$ cat src/rtl/stream_demux_1to2.sv
// Registered 1-to-2 stream demultiplexer: each beat is steered by in_sel into one of
// two independent DEPTH-entry FIFOs, so a stalled sink never blocks the other sink.
module stream_demux_1to2 #(
    parameter int DWIDTH = 32,
    parameter int DEPTH  = 2
) (
    input  logic              clk,
    input  logic              rst_n,
    input  logic [DWIDTH-1:0] in_data,
    input  logic              in_sel,
    input  logic              in_valid,
    output logic              in_ready,
    output logic [DWIDTH-1:0] out0_data,
    output logic              out0_valid,
    input  logic              out0_ready,
    output logic [DWIDTH-1:0] out1_data,
    output logic              out1_valid,
    input  logic              out1_ready
);

    localparam int AW = (DEPTH > 1) ? $clog2(DEPTH) : 1;
    localparam logic [AW:0]   CNT_FULL = (AW+1)'(DEPTH);
    localparam logic [AW:0]   CNT_ONE  = {{AW{1'b0}}, 1'b1};
    localparam logic [AW-1:0] PTR_ONE  = {{(AW-1){1'b0}}, 1'b1};

    logic [DWIDTH-1:0] mem_q    [2][DEPTH];
    logic [AW-1:0]     wr_ptr_q [2];
    logic [AW-1:0]     wr_ptr_d [2];
    logic [AW-1:0]     rd_ptr_q [2];
    logic [AW-1:0]     rd_ptr_d [2];
    logic [AW:0]       cnt_q    [2];
    logic [AW:0]       cnt_d    [2];

    logic [1:0] full;
    logic [1:0] nonempty;
    logic [1:0] push;
    logic [1:0] pop;
    logic [1:0] out_rdy;

    assign out_rdy = {out1_ready, out0_ready};

    // Acceptance depends only on the addressed FIFO's fill level, never on in_valid.
    assign in_ready = !full[in_sel];

    always_comb begin
        for (int unsigned n = 0; n < 2; n++) begin
            full[n]     = (cnt_q[n] == CNT_FULL);
            nonempty[n] = (cnt_q[n] != '0);
        end
        push[0] = in_valid && !in_sel && !full[0];
        push[1] = in_valid &&  in_sel && !full[1];
        for (int unsigned n = 0; n < 2; n++) begin
            pop[n]      = nonempty[n] && out_rdy[n];
            wr_ptr_d[n] = push[n] ? wr_ptr_q[n] + PTR_ONE : wr_ptr_q[n];
            rd_ptr_d[n] = pop[n]  ? rd_ptr_q[n] + PTR_ONE : rd_ptr_q[n];
            cnt_d[n]    = cnt_q[n];
            case ({push[n], pop[n]})
                2'b10:   cnt_d[n] = cnt_q[n] + CNT_ONE;
                2'b01:   cnt_d[n] = cnt_q[n] - CNT_ONE;
                default: cnt_d[n] = cnt_q[n];
            endcase
        end
    end

    always_ff @(posedge clk or negedge rst_n) begin
        if (!rst_n) begin
            for (int unsigned n = 0; n < 2; n++) begin
                wr_ptr_q[n] <= '0;
                rd_ptr_q[n] <= '0;
                cnt_q[n]    <= '0;
                for (int unsigned e = 0; e < DEPTH; e++) begin
                    mem_q[n][e] <= '0;
                end
            end
        end else begin
            for (int unsigned n = 0; n < 2; n++) begin
                wr_ptr_q[n] <= wr_ptr_d[n];
                rd_ptr_q[n] <= rd_ptr_d[n];
                cnt_q[n]    <= cnt_d[n];
                if (push[n]) begin
                    mem_q[n][wr_ptr_q[n]] <= in_data;
                end
            end
        end
    end

    // Heads read straight from storage registers: no combinational in->out path.
    assign out0_data  = mem_q[0][rd_ptr_q[0]];
    assign out1_data  = mem_q[1][rd_ptr_q[1]];
    assign out0_valid = nonempty[0];
    assign out1_valid = nonempty[1];

endmodule

$ cat config.mk
export PLATFORM = asap7
export DESIGN_NAME = stream_demux_1to2
export DESIGN_NICKNAME = d
export VERILOG_FILES = /design/src/rtl/stream_demux_1to2.sv
export SDC_FILE = /design/constraint.sdc
export NUM_CORES = 1
export LEC_CHECK = 0
export BUFFER_PORTS_ARGS = -buffer_cell BUFx4_ASAP7_75t_R
export CAP_MARGIN = 25
export CELL_PAD_IN_SITES_DETAIL_PLACEMENT = 0
export CELL_PAD_IN_SITES_GLOBAL_PLACEMENT = 1
export CORE_MARGIN = 1
export CORE_UTILIZATION = 51
export CORNER = WC
export CTS_BUF_LIST = BUFx4_ASAP7_75t_R BUFx8_ASAP7_75t_R BUFx16f_ASAP7_75t_R
export DETAILED_ROUTE_END_ITERATION = 8
export GPL_TIMING_DRIVEN = 0
export HOLD_SLACK_MARGIN = 10.0
export PLACE_DENSITY = 0.95
export SLEW_MARGIN = 10
export SYNTH_ARGS = -nofsm -noshare
export SYNTH_HDL_FRONTEND = slang
export SYNTH_SLANG_ARGS = --single-unit
export TNS_END_PERCENT = 100
$ cat constraint.sdc
# times in ps, capacitances in fF
create_clock -name clk -period 500 [get_ports clk]
set_input_delay 50 -clock clk [delete_from_list [all_inputs] [get_ports clk]]
set_output_delay 50 -clock clk [all_outputs]
set_load 10 [all_outputs]
==> run_results.csv, run 1 <==
group,metric,value,unit
run_status,outcome,"completed",
cells_and_area,multi_input_area,40.2,µm²
detailed_routing,drt-total-wl,2.43,mm
cells_and_area,n_antenna_cell,0,
cells_and_area,final_common_cell,"BUFx2",
worst_setup_path,path_cells,"BUFx6f, BUFx6f, NAND2x1, OA21x2, BUFx6f",
worst_setup_path,worst_ep_required_time,450,ps
detailed_routing,dr_wl_m3,1.24,mm
worst_setup_path,path_delay_family,"buffers and inverters",
synth,synth_top_flop_cell,"DFFASRHQNx1",
sta,max-slew-margin-rel,0.485,
worst_setup_path,cpMaxStageDelayCell,"DFFASRHQNx1",
clock_network,htreeDepth,4,
synth,syn_area,102,µm²
sta,finalSetupViolCount,0,
detailed_routing,m2_length,810,µm
clock_network,clk_latency,157,ps
clock_network,cts_buffers,17,
global_routing,grt.total_usage,0.114,
sta,fin_skew,10.8,ps
floorplanning,dieArea,260,µm²
detailed_routing,routedWlPerCell,1.96,µm
detailed_routing,drc,0,
detailed_routing,final_antenna_net_count,0,
pwr,p_seq_frac,0.242,
worst_setup_path,crit_path_max_incr_delay,99,ps
place,dp_hpwl,1.57,mm
worst_setup_path,r2r_end,"mem_q[80]",
synth,synth_xor_area_frac,0.00645,
flow_run,timing.max_cap.violations,0,
synth,synth_comb_area_leader,"compound AO/OA/AOI/OAI gates",
floorplanning,num_rows,51,
sta,fin_tns_setup,0,ps
floorplanning,io_pins,105,
global_routing,grt-ovfl-total,0,
floorplanning,initial_core_util,0.526,
cells_and_area,stdcell_count,1237,
pwr,swShare,0.426,
worst_setup_path,reg2regPathDepth,6,
sta,fmax,2.04,GHz
pwr,comb_power_share,0.603,
floorplanning,die_h,16.1,µm
pwr,power.switching,0.899,mW
pwr,power.density,14800,nW/µm²
cells_and_area,nets,1161,
place,routabilityCongestion,0.556,
clock_network,cts_num_sinks,136,
synth,yosys_warnings,1,
hold_path,hold_path.class,"input pin to asynchronous set/reset pin",
synth,syn_inst,716,
worst_setup_path,startpoint_type,"flop",
worst_setup_path,critical_path_class,"flop to primary output",
synth,synth_cell_types,23,
detailed_routing,dr_wl_m4,304,µm
clock_network,cts_tree,"built",
sta,tightest_slew,165,ps
pwr,p_int,1.21,mW
worst_setup_path,regToRegSetupSlack,93,ps
floorplanning,design.core.area,193,µm²
clock_network,clk_pin_slew,21,ps
sta,slew_viol_final,0,
synth,synth-adder-area-share,0,
synth,asyncSetResetFlopFracSynth,1.00,
worst_setup_path,cp_max_fo,10,
synth,synth_compound_area_frac,0.205,
cells_and_area,n_fill_cell,944,
floorplanning,die_x,16.1,µm
sta,period_needed,491,ps
detailed_routing,vias,8053,
cells_and_area,final_cell_mix,"158 x BUFx2, 136 x DFFASRHQNx1, 136 x TIEHIx1, 116 x AO21x2, 105 x INVx1",
detailed_routing,routed_via_density,6.51,
clock_network,cts_buffer_depth,2,
pwr,leakage,1510,nW
pwr,p_clk_frac,0.155,
synth,avgSynthCellArea,0.142,µm²
worst_setup_path,crit_path_end_kind,"primary output",
detailed_routing,drt-initial-drc-count,237,
sta,finalCritPeriodShare,0.983,
worst_setup_path,cp_common_cell,"BUFx6f",
pwr,vdd_drop_max,0.00515,V
synth,synth_seq_cells,136,
worst_setup_path,r2r_start,"cnt_q[2]",
cells_and_area,area_growth,40.3,%
cells_and_area,layout-drive-gt1-share,0.467,
global_routing,grt_pass1_vias,7521,
synth,synth_seq_area_share,0.507,
cells_and_area,regArea,51.6,µm²
global_routing,grt_pass1_wl,3.78,mm
detailed_routing,drt_first_pass_iters,4,
place,dp.cells,1058,
place,portBuffers,103,
pwr,power,2.11,mW
worst_setup_path,worstPathArrival,441,ps
sta,holdWs,11.3,ps
synth,synth_simple_gate_area_frac,0.185,
worst_setup_path,crit_buf_inv,3,
sta,grt_setup_unrepaired,"yes",
clock_network,cts-root-buf,"BUFx4",
sta,hold_viol_final,0,
global_routing,grt_max_degree,69,
power groups by stage:
| stage | registers [mW] | logic (mW) | clock network, mW |
|---|---|---|---|
| 6_report | 0.512 | 1.27 | 0.327 |
| 5_1_grt | 0.519 | 1.31 | 0.339 |
| 4_1_cts | 0.512 | 1.22 | 0.328 |
| 3_5_place_dp | 0.516 | 1.13 | 0 |
| 3_3_place_gp | 0.514 | 1.12 | 0 |
| 2_1_floorplan | 0.507 | 0.878 | 0 |
cells in the mapped netlist (all sizes together) (3+ instances only):
cell | number | area [µm²]
DFFASRHQN | 136 | 51.6
AO21 | 133 | 13.3
INV | 106 | 4.65
NAND2 | 72 | 6.42
AND3 | 69 | 6.04
NOR2 | 65 | 5.69
OA21 | 65 | 6.63
BUF | 51 | 5.19
OA211 | 4 | 0.467
XNOR2 | 4 | 0.656
AND2 | 3 | 0.262
area by class of cell:
class / count / share of cell area
multi-input combinational: 422 / 0.282
clock inverter: 7 / 0.00368
tap: 102 / 0.0209
buffer: 51 / 0.0427
clock buffer: 24 / 0.0437
inverter: 106 / 0.0326
timing repair buffer: 253 / 0.171
tie: 136 / 0.0417
sequential: 136 / 0.361
metrics by stage:
stage | cell area [µm²] | setup WS [ps] | util
floorplan | 108 | 141 | -
global placement | 121 | 96.8 | 0.626
detailed placement | 122 | 95.6 | 0.631
CTS | 141 | -1.23 | 0.729
global route | 143 | -6.75 | 0.738
finish | 143 | 8.72 | 0.738
worst max path at each step:
stage | cells after the start | end | slack, ps | start
after global routing | 5 | out1_data[13] | -7 | rd_ptr_q[0]
after CTS | 5 | out0_data[9] | -1 | rd_ptr_q[1]
after detailed placement | 5 | out1_data[10] | 96 | rd_ptr_q[0]
after floorplan | 6 | mem_q[65] | 141 | cnt_q[2]
after global placement | 5 | out1_data[10] | 97 | rd_ptr_q[0]
final | 5 | out1_data[10] | 9 | rd_ptr_q[0]
cell families (layout without fill, tap and decap cells):
| group | after synthesis | in the layout |
|---|---|---|
| flops | 136 | 136 |
| buf+inv | 157 | 441 |
| xor+xnor | 4 | 4 |
| compound gates | 205 | 205 |
| other cells | 1 | 136 |
| simple gates | 213 | 213 |
flip-flops by register name, indices dropped and copies added, names as in the netlist:
register / cells
wr_ptr_q: 2
rd_ptr_q: 2
cnt_q: 4
mem_q: 128
per-layer routing:
layer	track usage	share of wire	vias up
M4	0.0288	0.13	79
M3	0.234	0.51	624
M2	0.264	0.33	4385
M5	0.0328	0.030	0
M1	-	-	2965
M6	0	0	0
M7	0	0	-
timing repair:
action / in CTS / in global routing
setup buffers: 5 / 0
gates cloned: 0 / 0
gates resized for setup: 74 / 66
hold endpoints to repair: 269 / 1
setup endpoints to repair: 61 / 62
hold buffers: 142 / 1
worst min-delay path, cell delays in order:
cell and delay (ps):
BUFx2 19, BUFx2 22, BUFx2 23, BUFx8 29, BUFx2 74
Power figures use the tool's default switching activity.
==> inputs of run 2 (changes only) <==
--- a/config.mk
+++ b/config.mk
@@ -10,13 +10,13 @@
 export CELL_PAD_IN_SITES_DETAIL_PLACEMENT = 0
 export CELL_PAD_IN_SITES_GLOBAL_PLACEMENT = 1
 export CORE_MARGIN = 1
-export CORE_UTILIZATION = 51
+export CORE_UTILIZATION = 47
 export CORNER = WC
 export CTS_BUF_LIST = BUFx4_ASAP7_75t_R BUFx8_ASAP7_75t_R BUFx16f_ASAP7_75t_R
 export DETAILED_ROUTE_END_ITERATION = 8
 export GPL_TIMING_DRIVEN = 0
 export HOLD_SLACK_MARGIN = 10.0
-export PLACE_DENSITY = 0.95
+export PLACE_DENSITY = 0.9
 export SLEW_MARGIN = 10
 export SYNTH_ARGS = -nofsm -noshare
 export SYNTH_HDL_FRONTEND = slang
==> constraint.sdc (replaced) <==
# times in ps, capacitances in fF
create_clock -name clk -period 480 [get_ports clk]
set_input_delay 48 -clock clk [delete_from_list [all_inputs] [get_ports clk]]
set_output_delay 48 -clock clk [all_outputs]
set_load 10 [all_outputs]
==> run_results.csv, run 2 (synthesis gave the netlist of run 1 again) <==
group,metric,value,unit
sta,finalSetupViolCount,45,
detailed_routing,routedWlPerCell,1.94,µm
worst_setup_path,regToRegSetupSlack,69,ps
worst_setup_path,crit_path_max_incr_delay,99,ps
worst_setup_path,r2r_end,"mem_q[94]",
sta,fin_skew,11.1,ps
cells_and_area,n_fill_cell,1071,
hold_path,hp-start,"out0_ready",
detailed_routing,dr_wl_m3,1.26,mm
detailed_routing,final_antenna_net_count,0,
worst_setup_path,r2r_start,"cnt_q[2]",
cells_and_area,regMostFlops,"mem_q",
sta,finalCritPeriodShare,1.02,
clock_network,cts-root-buf,"BUFx4",
sta,max-slew-margin-rel,0.511,
place,portBuffers,103,
sta,hold_viol_final,0,
global_routing,grt_pass1_vias,7458,
cells_and_area,largest_reg_flops,128,
worst_setup_path,path_delay_family,"buffers and inverters",
worst_setup_path,crit_path_end_kind,"primary output",
detailed_routing,routed_via_density,6.33,
global_routing,grt_pass1_wl,3.75,mm
detailed_routing,drc,0,
pwr,leakage,1560,nW
worst_setup_path,path_cells,"BUFx6f, BUFx12f, NAND2x1, OA21x2, BUFx6f",
sta,slew_viol_final,0,
hold_path,hold_path.class,"input pin to flop",
run_status,outcome,"finished, violations left",
floorplanning,dieArea,279,µm²
cells_and_area,top_regs,"mem_q: 128 flops, cnt_q: 4 flops",
clock_network,cts_buffer_depth,2,
floorplanning,die_h,16.7,µm
cells_and_area,final_core_util,0.680,
worst_setup_path,crit_buf_inv,3,
worst_setup_path,startpoint_type,"flop",
worst_setup_path,worst_ep_required_time,432,ps
global_routing,grt_max_degree,64,
run_status,violations,"setup timing",
detailed_routing,drt-total-wl,2.43,mm
worst_setup_path,cp_max_fo,10,
worst_setup_path,cpMaxStageDelayCell,"DFFASRHQNx1",
cells_and_area,layout-drive-gt1-share,0.480,
detailed_routing,drt_first_pass_iters,4,
clock_network,cts_num_sinks,136,
place,routabilityCongestion,0.559,
detailed_routing,m2_length,849,µm
clock_network,cts_buffers,17,
clock_network,clk_latency,158,ps
worst_setup_path,worstPathArrival,443,ps
flow_run,timing.max_cap.violations,0,
worst_setup_path,critical_path_class,"flop to primary output",
floorplanning,io_pins,105,
sta,fmax,2.04,GHz
sta,setup_ws,-11.3,ps
worst_setup_path,cp_common_cell,"BUFx6f",
cells_and_area,area_growth,42.8,%
floorplanning,design.core.area,213,µm²
sta,tightest_slew,157,ps
worst_setup_path,reg2regPathDepth,6,
place,dp_hpwl,1.57,mm
pwr,power.density,15500,nW/µm²
cells_and_area,final_cell_mix,"160 x BUFx2, 136 x DFFASRHQNx1, 136 x TIEHIx1, 116 x AO21x2, 105 x INVx1",
sta,period_needed,491,ps
pwr,vdd_drop_max,0.00591,V
hold_path,holdPathEnd,"cnt_q[2]",
floorplanning,initial_core_util,0.476,
cells_and_area,nets,1166,
clock_network,cts_tree,"built",
global_routing,grt.total_usage,0.105,
clock_network,htreeDepth,4,
floorplanning,die_x,16.7,µm
cells_and_area,final_common_cell,"BUFx2",
detailed_routing,dr_wl_m4,260,µm
hold_path,worstHoldPathCells,5,
detailed_routing,vias,7904,
detailed_routing,drt-initial-drc-count,169,
clock_network,clk_pin_slew,21,ps
place,preCtsSetupSlack,69.5,ps
global_routing,grt-ovfl-total,0,
cells_and_area,n_antenna_cell,0,
floorplanning,num_rows,54,
sta,grt_setup_unrepaired,"yes",
## run 2: cell count changes in the layout (fill, tap and decap cells not counted), moves of 3 or more
cell	before	now
NAND2x2	2	14
BUFx12f	2	7
BUFx6f	65	86
NAND2x1	70	58
BUFx4	42	39
INVx2	3	8
BUFx4f	26	5
## run 2: worst register-to-register path, stage by stage (launching register included)
cell         delay [ps]
DFFASRHQNx1         114
INVx1                34
OA211x2              66
BUFx6f               44
NAND2x2              33
BUFx6f               44
AO21x2               38
## run 2: where the power goes
part / internal [mW] / switching, mW / total (mW)
Sequential: 0.449 / 0.0866 / 0.536
Clock: 0.210 / 0.120 / 0.330
Combinational: 0.630 / 0.751 / 1.38
Total: 1.29 / 0.957 / 2.25
## run 2: metal layers
layer,track usage,vias to the layer above,share of wire
M1,-,2975,-
M6,0,0,0
M4,0.0254,75,0.11
M3,0.224,534,0.52
M5,0.0231,0,0.021
M2,0.241,4320,0.35
M7,0,-,0
## run 2: final cells by class
cell class                 instances  area [µm²]  share of cell area
multi-input combinational        422        40.9               0.282
clock buffer                      19        5.58              0.0385
clock inverter                    13       0.948             0.00653
sequential                       136        51.6               0.355
tie                              136        5.95              0.0410
inverter                         106        4.65              0.0320
tap                              108        3.15              0.0217
timing repair buffer             258        25.9               0.178
buffer                            51        6.56              0.0452
## run 2: stage by stage
| stage | cells | hold slack, ps | instance area [µm²] | total power, mW | setup TNS, ps |
|---|---|---|---|---|---|
| after floorplan | 851 | 19.8 | 108 | 1.44 | 0 |
| after global placement | 1062 | 101 | 121 | 1.71 | 0 |
| after detailed placement | 1064 | 52.0 | 122 | 1.71 | 0 |
| after CTS | 1245 | 12.8 | 143 | 2.20 | -189 |
| after global routing | 1249 | 10.7 | 145 | 2.31 | -962 |
| final | 1249 | 14.5 | 145 | 2.25 | -259 |
## run 2: how the worst max path moves through the flow
stage	start	end	slack [ps]	cells past startpoint
global route	rd_ptr_q[0]	out1_data[16]	-24	5
CTS	rd_ptr_q[0]	out1_data[16]	-10	5
global placement	rd_ptr_q[1]	out0_data[15]	76	5
finish	rd_ptr_q[0]	out1_data[16]	-11	5
floorplan	cnt_q[2]	mem_q[65]	121	6
detailed placement	rd_ptr_q[1]	out0_data[15]	69	5
## run 2: timing repair
item | CTS | global route
endpoints found under the hold margin | 271 | 0
setup buffers | 6 | 3
pin swaps | 1 | 1
cloned | 0 | 1
endpoints found under the setup margin | 65 | 65
resized for setup | 151 | 38
hold buffers | 143 | 0
==> inputs of run 3 (changes only) <==
--- a/config.mk
+++ b/config.mk
@@ -17,6 +17,7 @@
 export GPL_TIMING_DRIVEN = 0
 export HOLD_SLACK_MARGIN = 10.0
 export PLACE_DENSITY = 0.9
+export SETUP_SLACK_MARGIN = 2.0
 export SLEW_MARGIN = 10
 export SYNTH_ARGS = -nofsm -noshare
 export SYNTH_HDL_FRONTEND = slang
==> run_results.csv, run 3 (synthesis gave the netlist of run 1 again) <==
group,metric,value,unit
run_status,outcome,"finished, violations left",
run_status,violations,"setup timing",
place,dp_hpwl,1.57,mm
worst_setup_path,cpMaxStageDelayCell,"DFFASRHQNx1",
worst_setup_path,crit_buf_inv,3,
detailed_routing,routed_via_density,6.27,
pwr,vdd_drop_max,0.00649,V
cells_and_area,n_antenna_cell,0,
detailed_routing,drt-initial-drc-count,146,
floorplanning,initial_core_util,0.476,
cells_and_area,regMostFlops,"mem_q",
sta,tightest_slew,156,ps
worst_setup_path,r2r_start,"cnt_q[2]",
sta,slew_viol_final,0,
worst_setup_path,crit_path_end_kind,"primary output",
detailed_routing,drt_first_pass_iters,4,
clock_network,cts_buffers,17,
place,routabilityCongestion,0.559,
worst_setup_path,startpoint,"rd_ptr_q[0]",
floorplanning,design.core.area,213,µm²
detailed_routing,drt-total-wl,2.42,mm
place,place_area,122,µm²
worst_setup_path,worstPathArrival,445,ps
clock_network,cts_num_sinks,136,
sta,grt_setup_unrepaired,"yes",
detailed_routing,drc,0,
sta,finalSetupViolCount,45,
worst_setup_path,crit_path_max_incr_delay,99,ps
cells_and_area,regArea,51.6,µm²
floorplanning,dieArea,279,µm²
floorplanning,num_rows,54,
hold_path,hold_path.class,"input pin to flop",
worst_setup_path,path_cells,"BUFx6f, BUFx4, OA21x2, BUFx4f",
floorplanning,die_x,16.7,µm
cells_and_area,largest_reg_flops,128,
cells_and_area,layout-drive-gt1-share,0.478,
hold_path,worstHoldPathCells,5,
detailed_routing,vias,7848,
worst_setup_path,r2r_end,"mem_q[94]",
detailed_routing,dr_wl_m4,273,µm
worst_setup_path,startpoint_type,"flop",
clock_network,cts_tree,"built",
detailed_routing,m2_length,825,µm
clock_network,clk_pin_slew,21,ps
worst_setup_path,path_delay_family,"buffers and inverters",
sta,hold_viol_final,0,
cells_and_area,n_fill_cell,1085,
cells_and_area,top_regs,"mem_q: 128 flops, cnt_q: 4 flops",
global_routing,grt_max_degree,64,
worst_setup_path,regToRegSetupSlack,72,ps
pwr,leakage,1570,nW
sta,finalCritPeriodShare,1.03,
floorplanning,io_pins,105,
detailed_routing,dr_wl_m3,1.27,mm
cells_and_area,multi_input_area,40.7,µm²
worst_setup_path,critical_path_class,"flop to primary output",
global_routing,grt.total_usage,0.105,
global_routing,grt_pass1_vias,7494,
clock_network,cts_buffer_depth,2,
worst_setup_path,crit_cells,4,
cells_and_area,nets,1168,
sta,setup_ws,-13.2,ps
clock_network,clk_latency,157,ps
cells_and_area,area_growth,42.8,%
detailed_routing,final_antenna_net_count,0,
worst_setup_path,reg2regPathDepth,6,
sta,fin_skew,10.6,ps
floorplanning,die_h,16.7,µm
global_routing,grt-ovfl-total,0,
cells_and_area,final_area,145,µm²
cells_and_area,final_cell_mix,"160 x BUFx2, 136 x DFFASRHQNx1, 136 x TIEHIx1, 116 x AO21x2, 105 x INVx1",
cells_and_area,final_common_cell,"BUFx2",
clock_network,cts-root-buf,"BUFx4",
flow_run,timing.max_cap.violations,0,
place,preCtsSetupSlack,69.5,ps
sta,fmax,2.03,GHz
detailed_routing,routedWlPerCell,1.93,µm
worst_setup_path,cp_max_fo,9,
worst_setup_path,worst_ep_required_time,432,ps
place,portBuffers,103,
pwr,power.density,15500,nW/µm²
sta,period_needed,493,ps
global_routing,grt_pass1_wl,3.76,mm
worst_setup_path,crit_end,"out1_data[23]",
sta,max-slew-margin-rel,0.513,
clock_network,htreeDepth,4,
pwr,power,2.25,mW
-- run 3: cell count changes in the layout (fill, tap and decap cells not counted), sizes merged --
cell  delta
BUF      +2
-- run 3: layout make-up --
| type | count | area share |
|---|---|---|
| Sequential cell | 136 | 0.355 |
| Multi-Input combinational cell | 422 | 0.280 |
| Timing Repair Buffer | 260 | 0.179 |
| Buffer | 51 | 0.0460 |
| Tie cell | 136 | 0.0410 |
| Clock buffer | 19 | 0.0385 |
| Inverter | 106 | 0.0320 |
| Tap cell | 108 | 0.0217 |
| Clock inverter | 13 | 0.00653 |
-- run 3: tightest hold or removal path: stages --
cell and delay [ps]:
BUFx2 23, BUFx4 39, AND3x1 25, OR2x2 33, AO21x1 27
-- run 3: metrics by stage --
step	cells	util	hold WS (ps)	setup TNS [ps]
finish	1251	0.680	15.6	-332
global route	1251	0.680	10.6	-1097
CTS	1245	0.671	12.8	-234
detailed placement	1064	0.573	52.0	0
global placement	1062	0.568	101	0
floorplan	851	-	19.8	0
-- run 3: what timing repair did --
item                       CTS  global route
hold endpoints to repair   271             0
setup endpoints to repair   65            65
hold buffers               143             0
cloned                       0             2
resized for setup          154            30
setup buffers                6             4
-- run 3: worst min-delay path by stage --
stage                      startpoint        end  slack, ps
final                      out0_ready   cnt_q[2]         16
after global routing       out0_ready   cnt_q[2]         11
after CTS                  out0_ready   cnt_q[2]         13
after detailed placement        rst_n  mem_q[92]         52
after global placement    in_data[22]  mem_q[54]        101
after floorplan                 rst_n   cnt_q[0]         20
-- run 3: power breakdown --
group / switching (mW) / internal [mW] / total (mW)
clock: 0.119 / 0.210 / 0.329
combinational: 0.750 / 0.631 / 1.38
sequential: 0.0852 / 0.449 / 0.535
-- run 3: routing by layer --
layer,up-vias,share of wire,track usage
M7,-,0,0
M6,0,0,0
M5,0,0.022,0.0231
M4,75,0.11,0.0254
M3,522,0.52,0.225
M2,4271,0.34,0.240
M1,2980,-,-
